--- src/rtl/txheaderbit_gen_pkg.sv ---
// Shared constants, header payload layout and LFSR step helpers for the TX header path.
package txheaderbit_gen_pkg;

  localparam int unsigned CNT_W     = 8;
  localparam int unsigned IDX_W     = 5;
  localparam int unsigned HEC_W     = 8;
  localparam int unsigned WHT_W     = 7;
  localparam int unsigned INFO_BITS = 10;

  localparam logic [CNT_W-1:0] BR_END    = 8'd57;
  localparam logic [CNT_W-1:0] EDR_END   = 8'd73;
  localparam logic [CNT_W-1:0] CNT_IDLE  = 8'hFF;
  localparam logic [CNT_W-1:0] HDR_ST    = 8'd3;
  localparam logic [CNT_W-1:0] HDR_FIRST = 8'd4;
  localparam logic [CNT_W-1:0] HDR_LAST  = 8'd33;
  localparam logic [CNT_W-1:0] HEC_FIRST = 8'd34;
  localparam logic [CNT_W-1:0] HEC_LAST  = 8'd57;
  localparam logic [CNT_W-1:0] GUARD_AT  = 8'd57;
  localparam logic [CNT_W-1:0] SYNC_AT   = 8'd62;

  localparam logic [HEC_W-1:0] HEC_POLY   = 8'hA7;
  localparam logic [WHT_W-1:0] WHITEN_TAP = 7'h10;

  localparam logic [IDX_W-1:0] IDX_LT   = 5'd0;
  localparam logic [IDX_W-1:0] IDX_TYPE = 5'd3;
  localparam logic [IDX_W-1:0] IDX_FLOW = 5'd7;
  localparam logic [IDX_W-1:0] IDX_ARQN = 5'd8;
  localparam logic [IDX_W-1:0] IDX_SEQN = 5'd9;
  localparam logic [IDX_W-1:0] IDX_HEC  = 5'd10;
  localparam logic [IDX_W-1:0] IDX_LAST = 5'd17;

  localparam logic [3:0] TYPE_NULL = 4'd0;
  localparam logic [3:0] TYPE_POLL = 4'd1;
  localparam logic [3:0] TYPE_FHS  = 4'd2;

  // Packed so that bit i of the struct is info bit index i (LSB first on air).
  typedef struct packed {
    logic       seqn;
    logic       arqn;
    logic       flow;
    logic [3:0] pk_type;
    logic [2:0] lt_addr;
  } hdr_t;

  function automatic logic [HEC_W-1:0] hec_step(input logic [HEC_W-1:0] h, input logic info);
    return {h[HEC_W-2:0], 1'b0} ^ ((info ^ h[HEC_W-1]) ? HEC_POLY : '0);
  endfunction

  function automatic logic [WHT_W-1:0] whiten_step(input logic [WHT_W-1:0] w);
    return {w[WHT_W-2:0], w[WHT_W-1]} ^ (w[WHT_W-1] ? WHITEN_TAP : '0);
  endfunction

endpackage

--- src/rtl/txheaderbit_gen_lfsr.sv ---
// HEC and whitening LFSRs with load/shift enables; next-state values exposed for look-ahead.
module hec_whiten_lfsr
  import txheaderbit_gen_pkg::*;
(
  input  logic             clk_6M,
  input  logic             rstz,
  input  logic             load,
  input  logic [HEC_W-1:0] hec_seed,
  input  logic [WHT_W-1:0] white_seed,
  input  logic             hec_shift,
  input  logic             info,
  input  logic             white_shift,
  output logic [WHT_W-1:0] white,
  output logic [HEC_W-1:0] hec_nx_c,
  output logic [WHT_W-1:0] white_nx_c
);

  logic [HEC_W-1:0] hec;

  always_comb begin
    hec_nx_c   = hec;
    white_nx_c = white;
    if (load) begin
      hec_nx_c   = hec_seed;
      white_nx_c = white_seed;
    end else begin
      if (hec_shift)   hec_nx_c   = hec_step(hec, info);
      if (white_shift) white_nx_c = whiten_step(white);
    end
  end

  always_ff @(posedge clk_6M or negedge rstz) begin
    if (!rstz) begin
      hec   <= '0;
      white <= '0;
    end else begin
      hec   <= hec_nx_c;
      white <= white_nx_c;
    end
  end

endmodule

--- src/rtl/txheaderbit_gen.sv ---
// Baseband TX header serialiser: bit counter, phase strobes, HEC, whitening and FEC 1/3.
module txheaderbit_gen
  import txheaderbit_gen_pkg::*;
(
  input  logic             clk_6M,
  input  logic             rstz,
  input  logic             p_1us,
  input  logic             tx_trailer_st_p,
  input  logic             psfhs,
  input  logic             inquiryfhs,
  input  logic             conns,
  input  logic             packet_BRmode,
  input  logic [2:0]       lt_addr,
  input  logic [3:0]       pk_type,
  input  logic             flow,
  input  logic             arqn,
  input  logic             seqn,
  input  logic [HEC_W-1:0] hec_init,
  input  logic             regi_txwhitening,
  input  logic [27:0]      CLK,
  output logic             txbit,
  output logic             tx_en,
  output logic             header_en,
  output logic             hec_en,
  output logic             header_st_p,
  output logic             guard_st_p,
  output logic             edrsync11_st_p,
  output logic             py_st_p,
  output logic [WHT_W-1:0] whitening
);

  logic [CNT_W-1:0] all_bitcount, count_nx, end_val;
  logic             header_packet_period, period_nx;
  logic [1:0]       fec31count, fec_nx;
  logic [IDX_W-1:0] info_idx, idx_nx;
  hdr_t             hdr, hdr_nx;
  logic [INFO_BITS-1:0] hdr_bits, hdr_nx_bits;
  logic             br_mode, packet_endp, fec31inc_p;
  logic             hec_shift, white_shift, info_cur, info_nx, tx_en_nx;
  logic [HEC_W-1:0] hec_nx;
  logic [WHT_W-1:0] white_nx;
  logic             unused_clk;

  assign unused_clk = ^{CLK[27:7], CLK[0]};

  function automatic logic in_win(input logic [CNT_W-1:0] c, input logic [CNT_W-1:0] lo,
                                  input logic [CNT_W-1:0] hi);
    return (c >= lo) && (c <= hi);
  endfunction

  assign br_mode     = psfhs | inquiryfhs | (conns & packet_BRmode);
  assign end_val     = br_mode ? BR_END : EDR_END;
  assign packet_endp = header_packet_period && (all_bitcount == end_val);

  // Bit counter: end of packet beats restart, restart beats increment.
  always_comb begin
    count_nx  = all_bitcount;
    period_nx = header_packet_period;
    if (p_1us) begin
      if (packet_endp) begin
        count_nx  = CNT_IDLE;
        period_nx = 1'b0;
      end else if (tx_trailer_st_p) begin
        count_nx  = 8'd1;
        period_nx = 1'b1;
      end else if (header_packet_period) begin
        count_nx  = all_bitcount + 8'd1;
      end
    end
  end

  assign header_st_p    = p_1us & header_packet_period & (all_bitcount == HDR_ST);
  assign guard_st_p     = p_1us & header_packet_period & !br_mode & (all_bitcount == GUARD_AT);
  assign edrsync11_st_p = p_1us & header_packet_period & !br_mode & (all_bitcount == SYNC_AT);
  assign py_st_p        = p_1us & packet_endp;

  assign fec31inc_p  = p_1us & tx_en & (fec31count == 2'd2);
  assign hec_shift   = fec31inc_p & (info_idx < IDX_HEC);
  assign white_shift = fec31inc_p & (info_idx <= IDX_LAST);
  assign hdr_bits    = hdr;
  assign hdr_nx_bits = hdr_nx;
  assign tx_en_nx    = period_nx & in_win(count_nx, HDR_FIRST, HEC_LAST);

  // Look-ahead of the next transmitted bit so txbit is ready a tick early.
  always_comb begin
    hdr_nx = hdr;
    fec_nx = fec31count;
    idx_nx = info_idx;
    if (header_st_p) begin
      hdr_nx.lt_addr = lt_addr;
      hdr_nx.pk_type = pk_type;
      hdr_nx.flow    = flow;
      hdr_nx.arqn    = arqn;
      hdr_nx.seqn    = seqn;
      fec_nx         = '0;
      idx_nx         = '0;
    end else if (!tx_en) begin
      fec_nx = '0;
    end else if (p_1us) begin
      fec_nx = (fec31count == 2'd2) ? 2'd0 : fec31count + 2'd1;
      if (fec31inc_p && (info_idx <= IDX_LAST)) idx_nx = info_idx + 5'd1;
    end
    info_cur = (info_idx < IDX_HEC) ? hdr_bits[info_idx[3:0]] : 1'b0;
    info_nx  = (idx_nx < IDX_HEC) ? hdr_nx_bits[idx_nx[3:0]]
                                  : hec_nx[3'(IDX_LAST - idx_nx)];
  end

  hec_whiten_lfsr u_lfsr (
    .clk_6M      (clk_6M),
    .rstz        (rstz),
    .load        (header_st_p),
    .hec_seed    (hec_init),
    .white_seed  ({1'b1, CLK[6:1]}),
    .hec_shift   (hec_shift),
    .info        (info_cur),
    .white_shift (white_shift),
    .white       (whitening),
    .hec_nx_c    (hec_nx),
    .white_nx_c  (white_nx)
  );

  always_ff @(posedge clk_6M or negedge rstz) begin
    if (!rstz) begin
      all_bitcount         <= CNT_IDLE;
      header_packet_period <= 1'b0;
      fec31count           <= '0;
      info_idx             <= '0;
      hdr                  <= '0;
      txbit                <= 1'b0;
      tx_en                <= 1'b0;
      header_en            <= 1'b0;
      hec_en               <= 1'b0;
    end else begin
      all_bitcount         <= count_nx;
      header_packet_period <= period_nx;
      fec31count           <= fec_nx;
      info_idx             <= idx_nx;
      hdr                  <= hdr_nx;
      tx_en                <= tx_en_nx;
      header_en            <= period_nx & in_win(count_nx, HDR_FIRST, HDR_LAST);
      hec_en               <= period_nx & in_win(count_nx, HEC_FIRST, HEC_LAST);
      if (p_1us) txbit <= tx_en_nx ? (info_nx ^ (regi_txwhitening & white_nx[WHT_W-1])) : 1'b0;
    end
  end

endmodule

--- config.mk ---
export PLATFORM = ihp-sg13g2
export DESIGN_NAME = txheaderbit_gen
export DESIGN_NICKNAME = d
export VERILOG_FILES = /design/src/rtl/txheaderbit_gen_pkg.sv /design/src/rtl/txheaderbit_gen_lfsr.sv /design/src/rtl/txheaderbit_gen.sv
export SDC_FILE = /design/constraint.sdc
export NUM_CORES = 1
export LEC_CHECK = 0
export ABC_AREA = 1
export BUFFER_PORTS_ARGS = -buffer_cell sg13g2_buf_2
export CAP_MARGIN = 25
export CELL_PAD_IN_SITES_DETAIL_PLACEMENT = 0
export CELL_PAD_IN_SITES_GLOBAL_PLACEMENT = 2
export CORE_UTILIZATION = 34
export CTS_BUF_LIST = sg13g2_buf_2
export DETAILED_ROUTE_END_ITERATION = 10
export HOLD_SLACK_MARGIN = 0.08
export PLACE_DENSITY_LB_ADDON = 0.1
export SLEW_MARGIN = 20
export SYNTH_ARGS = -nofsm -noshare
export SYNTH_HDL_FRONTEND = slang
export SYNTH_SLANG_ARGS = --single-unit
--- constraint.sdc ---
create_clock -name clk_6M -period 1.87 [get_ports clk_6M]
set_input_delay 0.0935 -clock clk_6M [delete_from_list [all_inputs] [get_ports clk_6M]]
set_output_delay 0.0935 -clock clk_6M [all_outputs]
set_load 0.01 [all_outputs]
==> flow_metrics.env, run 1 <==
export IMPL_grt_pass1_vias=2800
export IMPL_slew_limit_headroom_pct=90.39
export IMPL_io_buffers=47
export IMPL_synthDistinctLibCells=29
export IMPL_wire_per_inst_um=21.09
export IMPL_rsz0062_at_grt="true"
export IMPL_cpMostUsedCell="nand2_1"
export IMPL_power_per_cell_area_mw_per_mm2=517.6
export IMPL_antenna_found_initial=0
export IMPL_combPwrFrac_pct=33.9
export IMPL_finalSetupViolations=0
export IMPL_clock_power_share_pct=10.1
export IMPL_drtIter0Drc=92
export IMPL_syn_inst=366
export IMPL_drive_gt1_share_pct=22.00
export IMPL_cts_clk_slew_worst_paths_ns=0.07
export IMPL_cpPeakStageDelay_ns=0.21
export IMPL_drt_total_wl_mm=10.55
export IMPL_vias=2614
export IMPL_dp_worst_setup_slack_ns=0.07032
export IMPL_die_area_mm2=0.02422
export IMPL_cts_buffer_depth=2
export IMPL_cp_start_kind="register"
export IMPL_dieHeight_um=155.6
export IMPL_metal3_length_mm=4.495
export IMPL_synthFlopType="dfrbpq_1"
export IMPL_drv_fanout=0
export IMPL_tap_cells=0
export IMPL_cts_root_buf="buf_2"
export IMPL_ant_nets=0
export IMPL_maxCapViolations=0
export IMPL_period_share_pct=94.28
export IMPL_hold_class="input pin to register"
export IMPL_antenna_cells=0
export IMPL_syn_nets=421
export IMPL_path_buf_inv=3
export IMPL_worst_slack_ns=0.1069
export IMPL_required_ns=2.02
export IMPL_post_route_min_period_ns=1.763
export IMPL_ir_drop_mv=6.082
export IMPL_clock_latency_ns=0.28
export IMPL_final_max_slew_viol_count=0
export IMPL_cts_tree="built"
export IMPL_grt_pass1_wl_mm=16.96
export IMPL_status="finished, final reports clean"
export IMPL_grt_max_degree=9
export IMPL_endpoint_kind="register"
export IMPL_p_seq_share_pct=56.0
export IMPL_cts_sinks=45
export IMPL_via_per_inst=5.228
export IMPL_syn2layout_area_growth_pct=26.84
export IMPL_ys_warnings_count=1
export IMPL_p_switching_mw=0.9380
export IMPL_cp_slowest_cell="dfrbpq_2"
export IMPL_p_sw_share_pct=28.87
export IMPL_syn_area_mm2=0.004948
export IMPL_yosysSeqAreaShare_pct=44.56
export IMPL_drt_pass1_iterations=4
export IMPL_path_delay_family="simple AND/OR/NAND/NOR gates"
export IMPL_p_int_mw=2.310
export IMPL_grt_use_total_pct=6.206
export IMPL_syn_avg_cell_area_um2=13.52
export IMPL_num_rows=31
export IMPL_leakage_nw=509.4
export IMPL_drc=0
export IMPL_path_cells="nand2_2, nor2_2, inv_2, nor2_2, nand2_2, buf_8, nand3_1, buf_2, nor2_1, a21oi_1, nor2_1, a21oi_1, o21ai_1, nand2_1, nand2_1, nand2_1, nand3_1, nand2_1, nand2_1, nand2_1"
export IMPL_fp_dieW_um=155.6
export IMPL_dp_hpwl_mm=8.216
export IMPL_critPathArrivalTime_ns=1.92
export IMPL_io_pins=70
export IMPL_cp_max_fo=8
export IMPL_fmax_mhz=567.2
export IMPL_core_mm2=0.01406
export IMPL_ctsHtreeMaxLevel=3
export IMPL_critPathKind="register to register"
export IMPL_drt_metal2_wl_mm=5.969
export IMPL_nets=554
export IMPL_place_congestion=0.4708
export IMPL_finClkSkew_ns=0.01765
export IMPL_cts_buffers_inserted=9
export IMPL_start_util_pct=35.19
export IMPL_overflow=0
export IMPL_wl_metal4_um=72
export IMPL_hold_viol=0
export IMPL_tightestPinTransition_ns=0.2411
export IMPL_yosys_register_bits=45
export IMPL_hold_slack_ns=0.1256
==> layout by cell type, fill, tap and decap left out, drive strengths merged <==
| cell type | synthesis | layout |
|---|---|---|
| nand2b | 7 | 7 |
| nand2 | 75 | 75 |
| nor4 | 4 | 4 |
| o21ai | 19 | 19 |
| and3 | 1 | 1 |
| nand3 | 25 | 25 |
| buf | 5 | 111 |
| xor2 | 1 | 1 |
| inv | 65 | 68 |
| and2 | 2 | 2 |
| a22oi | 9 | 9 |
| nand4 | 4 | 4 |
| nand3b | 2 | 2 |
| nor2b | 9 | 9 |
| dfrbpq | 45 | 45 |
| nor2 | 47 | 47 |
| nor3 | 11 | 11 |
| dlygate4sd3 | 0 | 25 |
| a221oi | 1 | 1 |
| a21oi | 28 | 28 |
| mux2 | 6 | 6 |
==> metal layers <==
metal,share of wire [%],global-route usage (%),vias to the layer above
Metal1,-,-,1480
Metal2,57,15.89,1105
Metal3,43,9.630,25
Metal4,0.68,0,4
Metal5,0.095,0,-
==> cells in the mapped netlist, types with 2 or more instances <==
master,count,area share (%)
a21oi_1,27,5.0
a22oi_1,9,2.0
and2_1,2,0.37
buf_8,4,1.9
dfrbpq_1,45,45
inv_1,57,6.3
inv_2,7,1.0
mux2_1,6,2.2
nand2_1,70,10
nand2_2,5,1.1
nand2b_1,7,1.3
nand3_1,25,4.6
nand3b_1,2,0.51
nand4_1,4,0.88
nor2_1,37,5.4
nor2_2,10,2.2
nor2b_1,7,1.3
nor2b_2,2,0.51
nor3_1,8,1.5
nor3_2,3,0.99
nor4_1,3,0.66
o21ai_1,19,3.5
==> path summary, 6_finish.rpt <==
| check | start | end | slack [ns] | cells past startpoint |
|---|---|---|---|---|
| hold reg to reg | txbit | txbit | 0.30 | 2 |
| min in group asynchronous | rstz | u_lfsr.white[0] | 0.44 | 2 |
| setup reg to reg | header_packet_period | txbit | 0.11 | 20 |
| max in group asynchronous | rstz | hdr[6] | 0.86 | 4 |
| hold / removal | tx_trailer_st_p | all_bitcount[7] | 0.13 | 5 |
| setup / recovery | header_packet_period | txbit | 0.11 | 20 |
==> metrics by stage <==
stage	instance area, um2	instances	setup TNS (ns)	power (mW)	util (%)
2_1_floorplan	4948	366	0	2.538	-
3_3_place_gp	5621	451	0	2.877	39.97
3_5_place_dp	5621	451	0	2.885	39.97
4_1_cts	6127	488	0	3.230	43.57
5_1_grt	6276	500	-0.06970	3.478	44.63
6_report	6276	500	0	3.249	44.63
==> registers in the layout, indices dropped and copies added, names as in the netlist <==
signal                cells
all_bitcount              8
fec31count                2
hdr                      10
header_en                 1
header_packet_period      1
hec_en                    1
info_idx                  5
tx_en                     1
txbit                     1
u_lfsr.hec                8
u_lfsr.white              7
==> timing repair <==
action | CTS | global route
setup buffers | 0 | 12
hold endpoints to repair | 30 | 0
setup endpoints to repair | 0 | 1
hold buffers | 25 | 0
gates resized for setup | 0 | 17
==> tightest hold or removal path, delay by kind of cell <==
family	cells	cell delay, ns
AND/OR/NAND/NOR	2	0.09
AO/OA/AOI/OAI	2	0.13
buffers and inverters	1	0.06
==> kinds of logic after synthesis <==
family | count (synthesis) | synth area share, %
muxes | 6 | 2.200
buffers and inverters | 70 | 9.718
xor gates and xnor gates | 1 | 0.2934
AOI/OAI and AO/OA | 57 | 10.99
DFF | 45 | 44.56
and+or+nand+nor | 187 | 32.24
==> area by class of cell <==
class | count | area (um2)
clock buffers | 9 | 81.65
multi-input cells | 251 | 2299
inverters | 65 | 373.8
fillers | 925 | 7786
flip-flops and latches | 45 | 2210
clock inverters | 3 | 16.33
repair buffers | 127 | 1295
==> power by group through the flow <==
stage	Clock (mW)	Sequential [mW]	Combinational [mW]
3_3_place_gp	0	1.84	1.03
6_report	0.327	1.82	1.10
3_5_place_dp	0	1.85	1.04
4_1_cts	0.336	1.82	1.07
2_1_floorplan	0	1.85	0.693
5_1_grt	0.372	1.85	1.26
Note: power is estimated with default switching activity, not from simulation.
==> run 2: changes to the inputs <==
- CTS_BUF_LIST: sg13g2_buf_2 -> sg13g2_buf_8
==> run 2 against run 1 <==
Compared with the run above: die area unchanged; clock skew decreased by 0.013 ns; global-route usage decreased by 0.17 points.
==> flow_metrics.env, run 2 (synthesized netlist as in run 1, its figures left out) <==
export IMPL_busiest_layer="Metal2"
export IMPL_nets=536
export IMPL_leakage_nw=516.3
export IMPL_grt_pass1_vias=2711
export IMPL_ir_drop_mv=14.75
export IMPL_metal3_length_mm=4.418
export IMPL_dp_cells=451
export IMPL_metal2_usage_pct=15.25
export IMPL_final_common_cell="nand2_1"
export IMPL_antenna_found_initial=0
export IMPL_overflow=0
export IMPL_nFillCells=939
export IMPL_antenna_cells=0
export IMPL_cp_slowest_cell="dfrbpq_2"
export IMPL_wire_per_inst_um=21.43
export IMPL_wl_metal4_um=75
export IMPL_fp_dieW_um=155.6
export IMPL_tightestPinTransition_ns=0.2449
export IMPL_place_congestion=0.4708
export IMPL_drc=0
export IMPL_cts_clk_slew_worst_paths_ns=0.03
export IMPL_num_rows=31
export IMPL_grt_use_metal4_pct=0
export IMPL_reg2reg_slack_ns=0.13
export IMPL_hold_class="input pin to register"
export IMPL_cts_buffer_depth=2
export IMPL_post_route_min_period_ns=1.743
export IMPL_grt_pass1_wl_mm=16.53
export IMPL_cts_buffers_inserted=9
export IMPL_dp_hpwl_mm=8.216
export IMPL_fmax_mhz=573.8
export IMPL_drive_gt1_share_pct=23.44
export IMPL_hold_depth=3
export IMPL_path_cells="inv_4, nand4_1, inv_1, nand2_2, nor2_2, nand2_2, inv_2, nor2_2, nor3_2, buf_2, and2_1, a22oi_1, o21ai_1, nand2_1, nand2_1, nand2_1, nand3_1, nand2_1, nand2_1, nand2_1"
export IMPL_r2r_start="fec31count[0]"
export IMPL_ctsHtreeMaxLevel=3
export IMPL_hold_viol=0
export IMPL_final_util_pct=43.48
export IMPL_reg_largest_list="hdr x10, all_bitcount x8, u_lfsr.hec x8"
export IMPL_critPathKind="register to register"
export IMPL_core_mm2=0.01406
export IMPL_dieHeight_um=155.6
export IMPL_required_ns=1.93
export IMPL_status="finished, final reports clean"
export IMPL_drv_fanout=0
export IMPL_drt_metal2_wl_mm=5.834
export IMPL_final_cell_mix="68 x nand2_1, 59 x inv_1, 55 x buf_2"
export IMPL_cpPeakStageDelay_ns=0.20
export IMPL_clock_latency_ns=0.18
export IMPL_vias=2537
export IMPL_largest_reg_flops=10
export IMPL_period_share_pct=93.19
export IMPL_finClkSkew_ns=0.004495
export IMPL_slew_limit_headroom_pct=90.23
export IMPL_register_area_mm2=0.002210
export IMPL_cp_max_fo=3
export IMPL_cts_tree="built"
export IMPL_crit_path_end="txbit"
export IMPL_start_util_pct=35.19
export IMPL_drt_pass1_iterations=4
export IMPL_cp_start_kind="register"
export IMPL_r2r_end="txbit"
export IMPL_die_area_mm2=0.02422
export IMPL_reg2reg_depth=20
export IMPL_grt_max_degree=9
export IMPL_io_buffers=47
export IMPL_endpoint_kind="register"
export IMPL_cts_sinks=45
export IMPL_maxCapViolations=0
export IMPL_syn2layout_area_growth_pct=23.58
export IMPL_cpMostUsedCell="nand2_1"
export IMPL_rsz0062_at_grt="true"
export IMPL_ant_nets=0
export IMPL_crit_start="fec31count[0]"
export IMPL_cts_root_buf="buf_8"
export IMPL_regMostFlops="hdr"
export IMPL_multiInputGateArea_mm2=0.002308
export IMPL_critPathArrivalTime_ns=1.80
export IMPL_use_metal3_pct=9.513
export IMPL_final_max_slew_viol_count=0
export IMPL_stdcell_count=482
export IMPL_drtIter0Drc=98
export IMPL_grt_use_total_pct=6.032
export IMPL_drt_total_wl_mm=10.33
export IMPL_power_per_cell_area_mw_per_mm2=580.1
export IMPL_tap_cells=0
export IMPL_finalSetupViolations=0
export IMPL_io_pins=70
export IMPL_via_per_inst=5.263
==> run 2: report_power, final <==
group          switching (mW)  total, mW  internal, mW
logic                   0.595       1.09         0.495
registers               0.117       1.84          1.72
clock network           0.257      0.616         0.359
==> run 2: through the flow <==
stage / area, um2 / hold WS, ns / TNS, ns / setup slack (ns) / power [mW]
after floorplan: 4948 / 0.1905 / 0 / 0.3615 / 2.538
after global placement: 5621 / 0.2691 / 0 / 0.07238 / 2.877
after detailed placement: 5621 / 0.2700 / 0 / 0.07032 / 2.885
after CTS: 5915 / 0.08314 / 0 / 0.06321 / 3.518
after global routing: 6115 / 0.09104 / -0.05657 / -0.05657 / 3.793
final: 6115 / 0.09817 / 0 / 0.1273 / 3.547
==> run 2: what timing repair did <==
action                                  CTS  global route
gates resized for setup                   0            21
endpoints found under the setup margin    0             1
setup buffers                             0            15
hold buffers                              4             0
hold endpoints to repair                  4             0
==> run 2: area by class of cell <==
type                            instances  share of cell area [%]
Clock inverter                          3                  0.2671
Multi-Input combinational cell        251                   37.74
Timing Repair Buffer                  109                   16.20
Sequential cell                        45                   36.14
Clock buffer                            9                   3.472
Inverter                               65                   6.172
==> run 2: metal layers <==
metal   part of all wire, %  up-vias
Metal1                    -     1446
Metal2                   56     1078
Metal3                   43       13
Metal4                 0.73        0
Metal5                    0        -
==> run 2: worst min-delay path by stage <==
stage | from | endpoint | slack (ns)
final | CLK[3] | u_lfsr.white[2] | 0.1
after detailed placement | CLK[1] | u_lfsr.white[0] | 0.27
after global routing | CLK[3] | u_lfsr.white[2] | 0.09
after CTS | CLK[3] | u_lfsr.white[2] | 0.08
after global placement | CLK[1] | u_lfsr.white[0] | 0.27
after floorplan | rstz | all_bitcount[0] | 0.19
==> run 2: worst max-delay path: cells and delay by family, from the launching register on <==
family                 cells  cell delay [ns]
buffers and inverters      4             0.30
AOI/OAI and AO/OA          2             0.12
DFF                        1             0.20
and+or+nand+nor           14             1.01
==> run 3: changes to the inputs <==
- clock period: 1.87 -> 1.69 ns (I/O delays scaled with it)
==> run 3 against run 2 <==
Compared with the run above: the run now ends with setup timing unresolved; flip-flop and latch count did not move; hold slack got worse by 0.0047 ns; first-iteration DRC count rose by 18%; final area rose by 6.9%; sequential power rose by 10%; combinational power rose by 22%; largest power group unchanged.
==> flow_metrics.env, run 3 (synthesized netlist as in run 1, its figures left out) <==
export IMPL_syn2layout_area_growth_pct=32.05
export IMPL_grt_max_degree=9
export IMPL_clock_latency_ns=0.18
export IMPL_cp_max_fo=7
export IMPL_hold_slack_ns=0.09347
export IMPL_grt_pass1_vias=2882
export IMPL_via_per_inst=5.144
export IMPL_largest_reg_flops=10
export IMPL_io_buffers=47
export IMPL_tightestPinTransition_ns=0.2475
export IMPL_dieHeight_um=155.6
export IMPL_r2r_start="info_idx[3]"
export IMPL_io_pins=70
export IMPL_tns_ns=-0.02194
export IMPL_path_delay_family="simple AND/OR/NAND/NOR gates"
export IMPL_cts_clk_slew_worst_paths_ns=0.03
export IMPL_final_max_slew_viol_count=0
export IMPL_period_share_pct=101.3
export IMPL_cp_slowest_cell="dfrbpq_1"
export IMPL_cp_start_kind="register"
export IMPL_status="complete, but fails checks"
export IMPL_endpoint_kind="register"
export IMPL_failed_checks="setup timing"
export IMPL_dp_hpwl_mm=8.684
export IMPL_cpMostUsedCell="nand2_1"
export IMPL_cts_root_buf="buf_8"
export IMPL_nets=589
export IMPL_num_rows=31
export IMPL_wire_per_inst_um=20.30
export IMPL_hold_class="input pin to register"
export IMPL_ctsHtreeMaxLevel=3
export IMPL_multiInputGateArea_mm2=0.002313
export IMPL_maxCapViolations=0
export IMPL_worst_slack_ns=-0.02194
export IMPL_core_mm2=0.01406
export IMPL_vias=2752
export IMPL_finClkSkew_ns=0.004325
export IMPL_antenna_cells=0
export IMPL_drt_pass1_iterations=4
export IMPL_hold_viol=0
export IMPL_critPathKind="register to register"
export IMPL_drc=0
export IMPL_grt_use_total_pct=6.350
export IMPL_nFillCells=905
export IMPL_final_cell_mix="97 x buf_1, 68 x nand2_1, 60 x inv_1"
export IMPL_leakage_nw=497.4
export IMPL_drv_fanout=0
export IMPL_ir_drop_mv=10.86
export IMPL_rsz0062_at_grt="true"
export IMPL_slew_limit_headroom_pct=90.13
export IMPL_antenna_found_initial=0
export IMPL_ant_nets=0
export IMPL_overflow=0
export IMPL_reg_largest_list="hdr x10, all_bitcount x8, u_lfsr.hec x8"
export IMPL_drt_total_wl_mm=10.86
export IMPL_hp_start="hec_init[2]"
export IMPL_drive_gt1_share_pct=20.56
export IMPL_cts_tree="built"
export IMPL_fmax_mhz=584.1
export IMPL_crit_start="info_idx[3]"
export IMPL_dp_cells=494
export IMPL_cpPeakStageDelay_ns=0.20
export IMPL_cts_buffers_inserted=9
export IMPL_fp_dieW_um=155.6
export IMPL_post_route_min_period_ns=1.712
export IMPL_critPathArrivalTime_ns=1.78
export IMPL_final_common_cell="buf_1"
export IMPL_path_cells="inv_1, nand2_1, nand2_1, nand2_2, nor2_2, inv_1, nand3_1, buf_8, buf_8, o21ai_1, a21oi_2, o21ai_1, nand2_1, nand2_1, nand2_1, nand3_1, nand2_1, nand2_1, nand2_1"
export IMPL_finalSetupViolations=1
export IMPL_grt_pass1_wl_mm=17.35
export IMPL_drtIter0Drc=116
export IMPL_start_util_pct=35.19
export IMPL_place_congestion=0.4685
export IMPL_die_area_mm2=0.02422
export IMPL_cts_buffer_depth=2
export IMPL_tap_cells=0
export IMPL_cts_sinks=45
export IMPL_power_per_cell_area_mw_per_mm2=616.7
export IMPL_stdcell_count=535
export IMPL_finalPower_mw=4.030
export IMPL_regMostFlops="hdr"
export IMPL_register_area_mm2=0.002206
export IMPL_required_ns=1.75
export IMPL_path_buf_inv=4
-- run 3: worst register-to-register path: stages (launching register included) --
cell and delay [ns]:
dfrbpq_1 0.20, inv_1 0.05, nand2_1 0.04, nand2_1 0.07
nand2_2 0.05, nor2_2 0.05, inv_1 0.04, nand3_1 0.13
buf_8 0.13, buf_8 0.07, o21ai_1 0.13, a21oi_2 0.09
o21ai_1 0.16, nand2_1 0.10, nand2_1 0.04, nand2_1 0.05
nand3_1 0.05, nand2_1 0.06, nand2_1 0.04, nand2_1 0.04
-- run 3: path summary, 6_finish.rpt --
kind,slack [ns],to,cells after the start
setup / recovery,-0.02,txbit,19
min in group asynchronous,0.13,u_lfsr.white[3],1
setup reg to reg,-0.02,txbit,19
max in group asynchronous,1.04,hdr[5],3
hold / removal,0.09,u_lfsr.hec[2],3
hold reg to reg,0.30,txbit,2
-- run 3: layout make-up --
type                       count  share of cell area, %
multi-input combinational    251                  35.41
sequential                    45                  33.77
timing repair buffer         162                  21.63
clock inverter                 3                 0.2499
clock buffer                   9                  3.249
inverter                      65                  5.693
-- run 3: repair_timing --
| action | 4_1_cts | 5_1_grt |
|---|---|---|
| hold buffers | 4 | 1 |
| endpoints found under the hold margin | 4 | 1 |
| pin swaps | 13 | 6 |
| setup buffers | 23 | 2 |
| endpoints found under the setup margin | 1 | 8 |
| gates resized for setup | 8 | 6 |
-- run 3: per-stage QoR --
step / setup WS (ns) / area, um2 / util (%)
floorplan: 0.1815 / 4948 / -
global placement: -0.07249 / 5984 / 42.55
detailed placement: -0.04489 / 5984 / 42.55
CTS: 0.002735 / 6476 / 46.05
global route: -0.1963 / 6534 / 46.46
finish: -0.02194 / 6534 / 46.46
-- run 3: report_power, final --
group	internal, mW	switching, mW	total [mW]
Clock	0.397	0.280	0.678
Sequential	1.90	0.121	2.03
Combinational	0.615	0.712	1.33
-- run 3: metal layers --
| metal | wire length (um) | track usage [%] | up-vias |
|---|---|---|---|
| Metal4 | 64 | 0 | 0 |
| Metal3 | 4581 | 9.848 | 20 |
| Metal5 | 0 | 0 | - |
| Metal1 | - | - | 1554 |
| Metal2 | 6217 | 16.27 | 1178 |
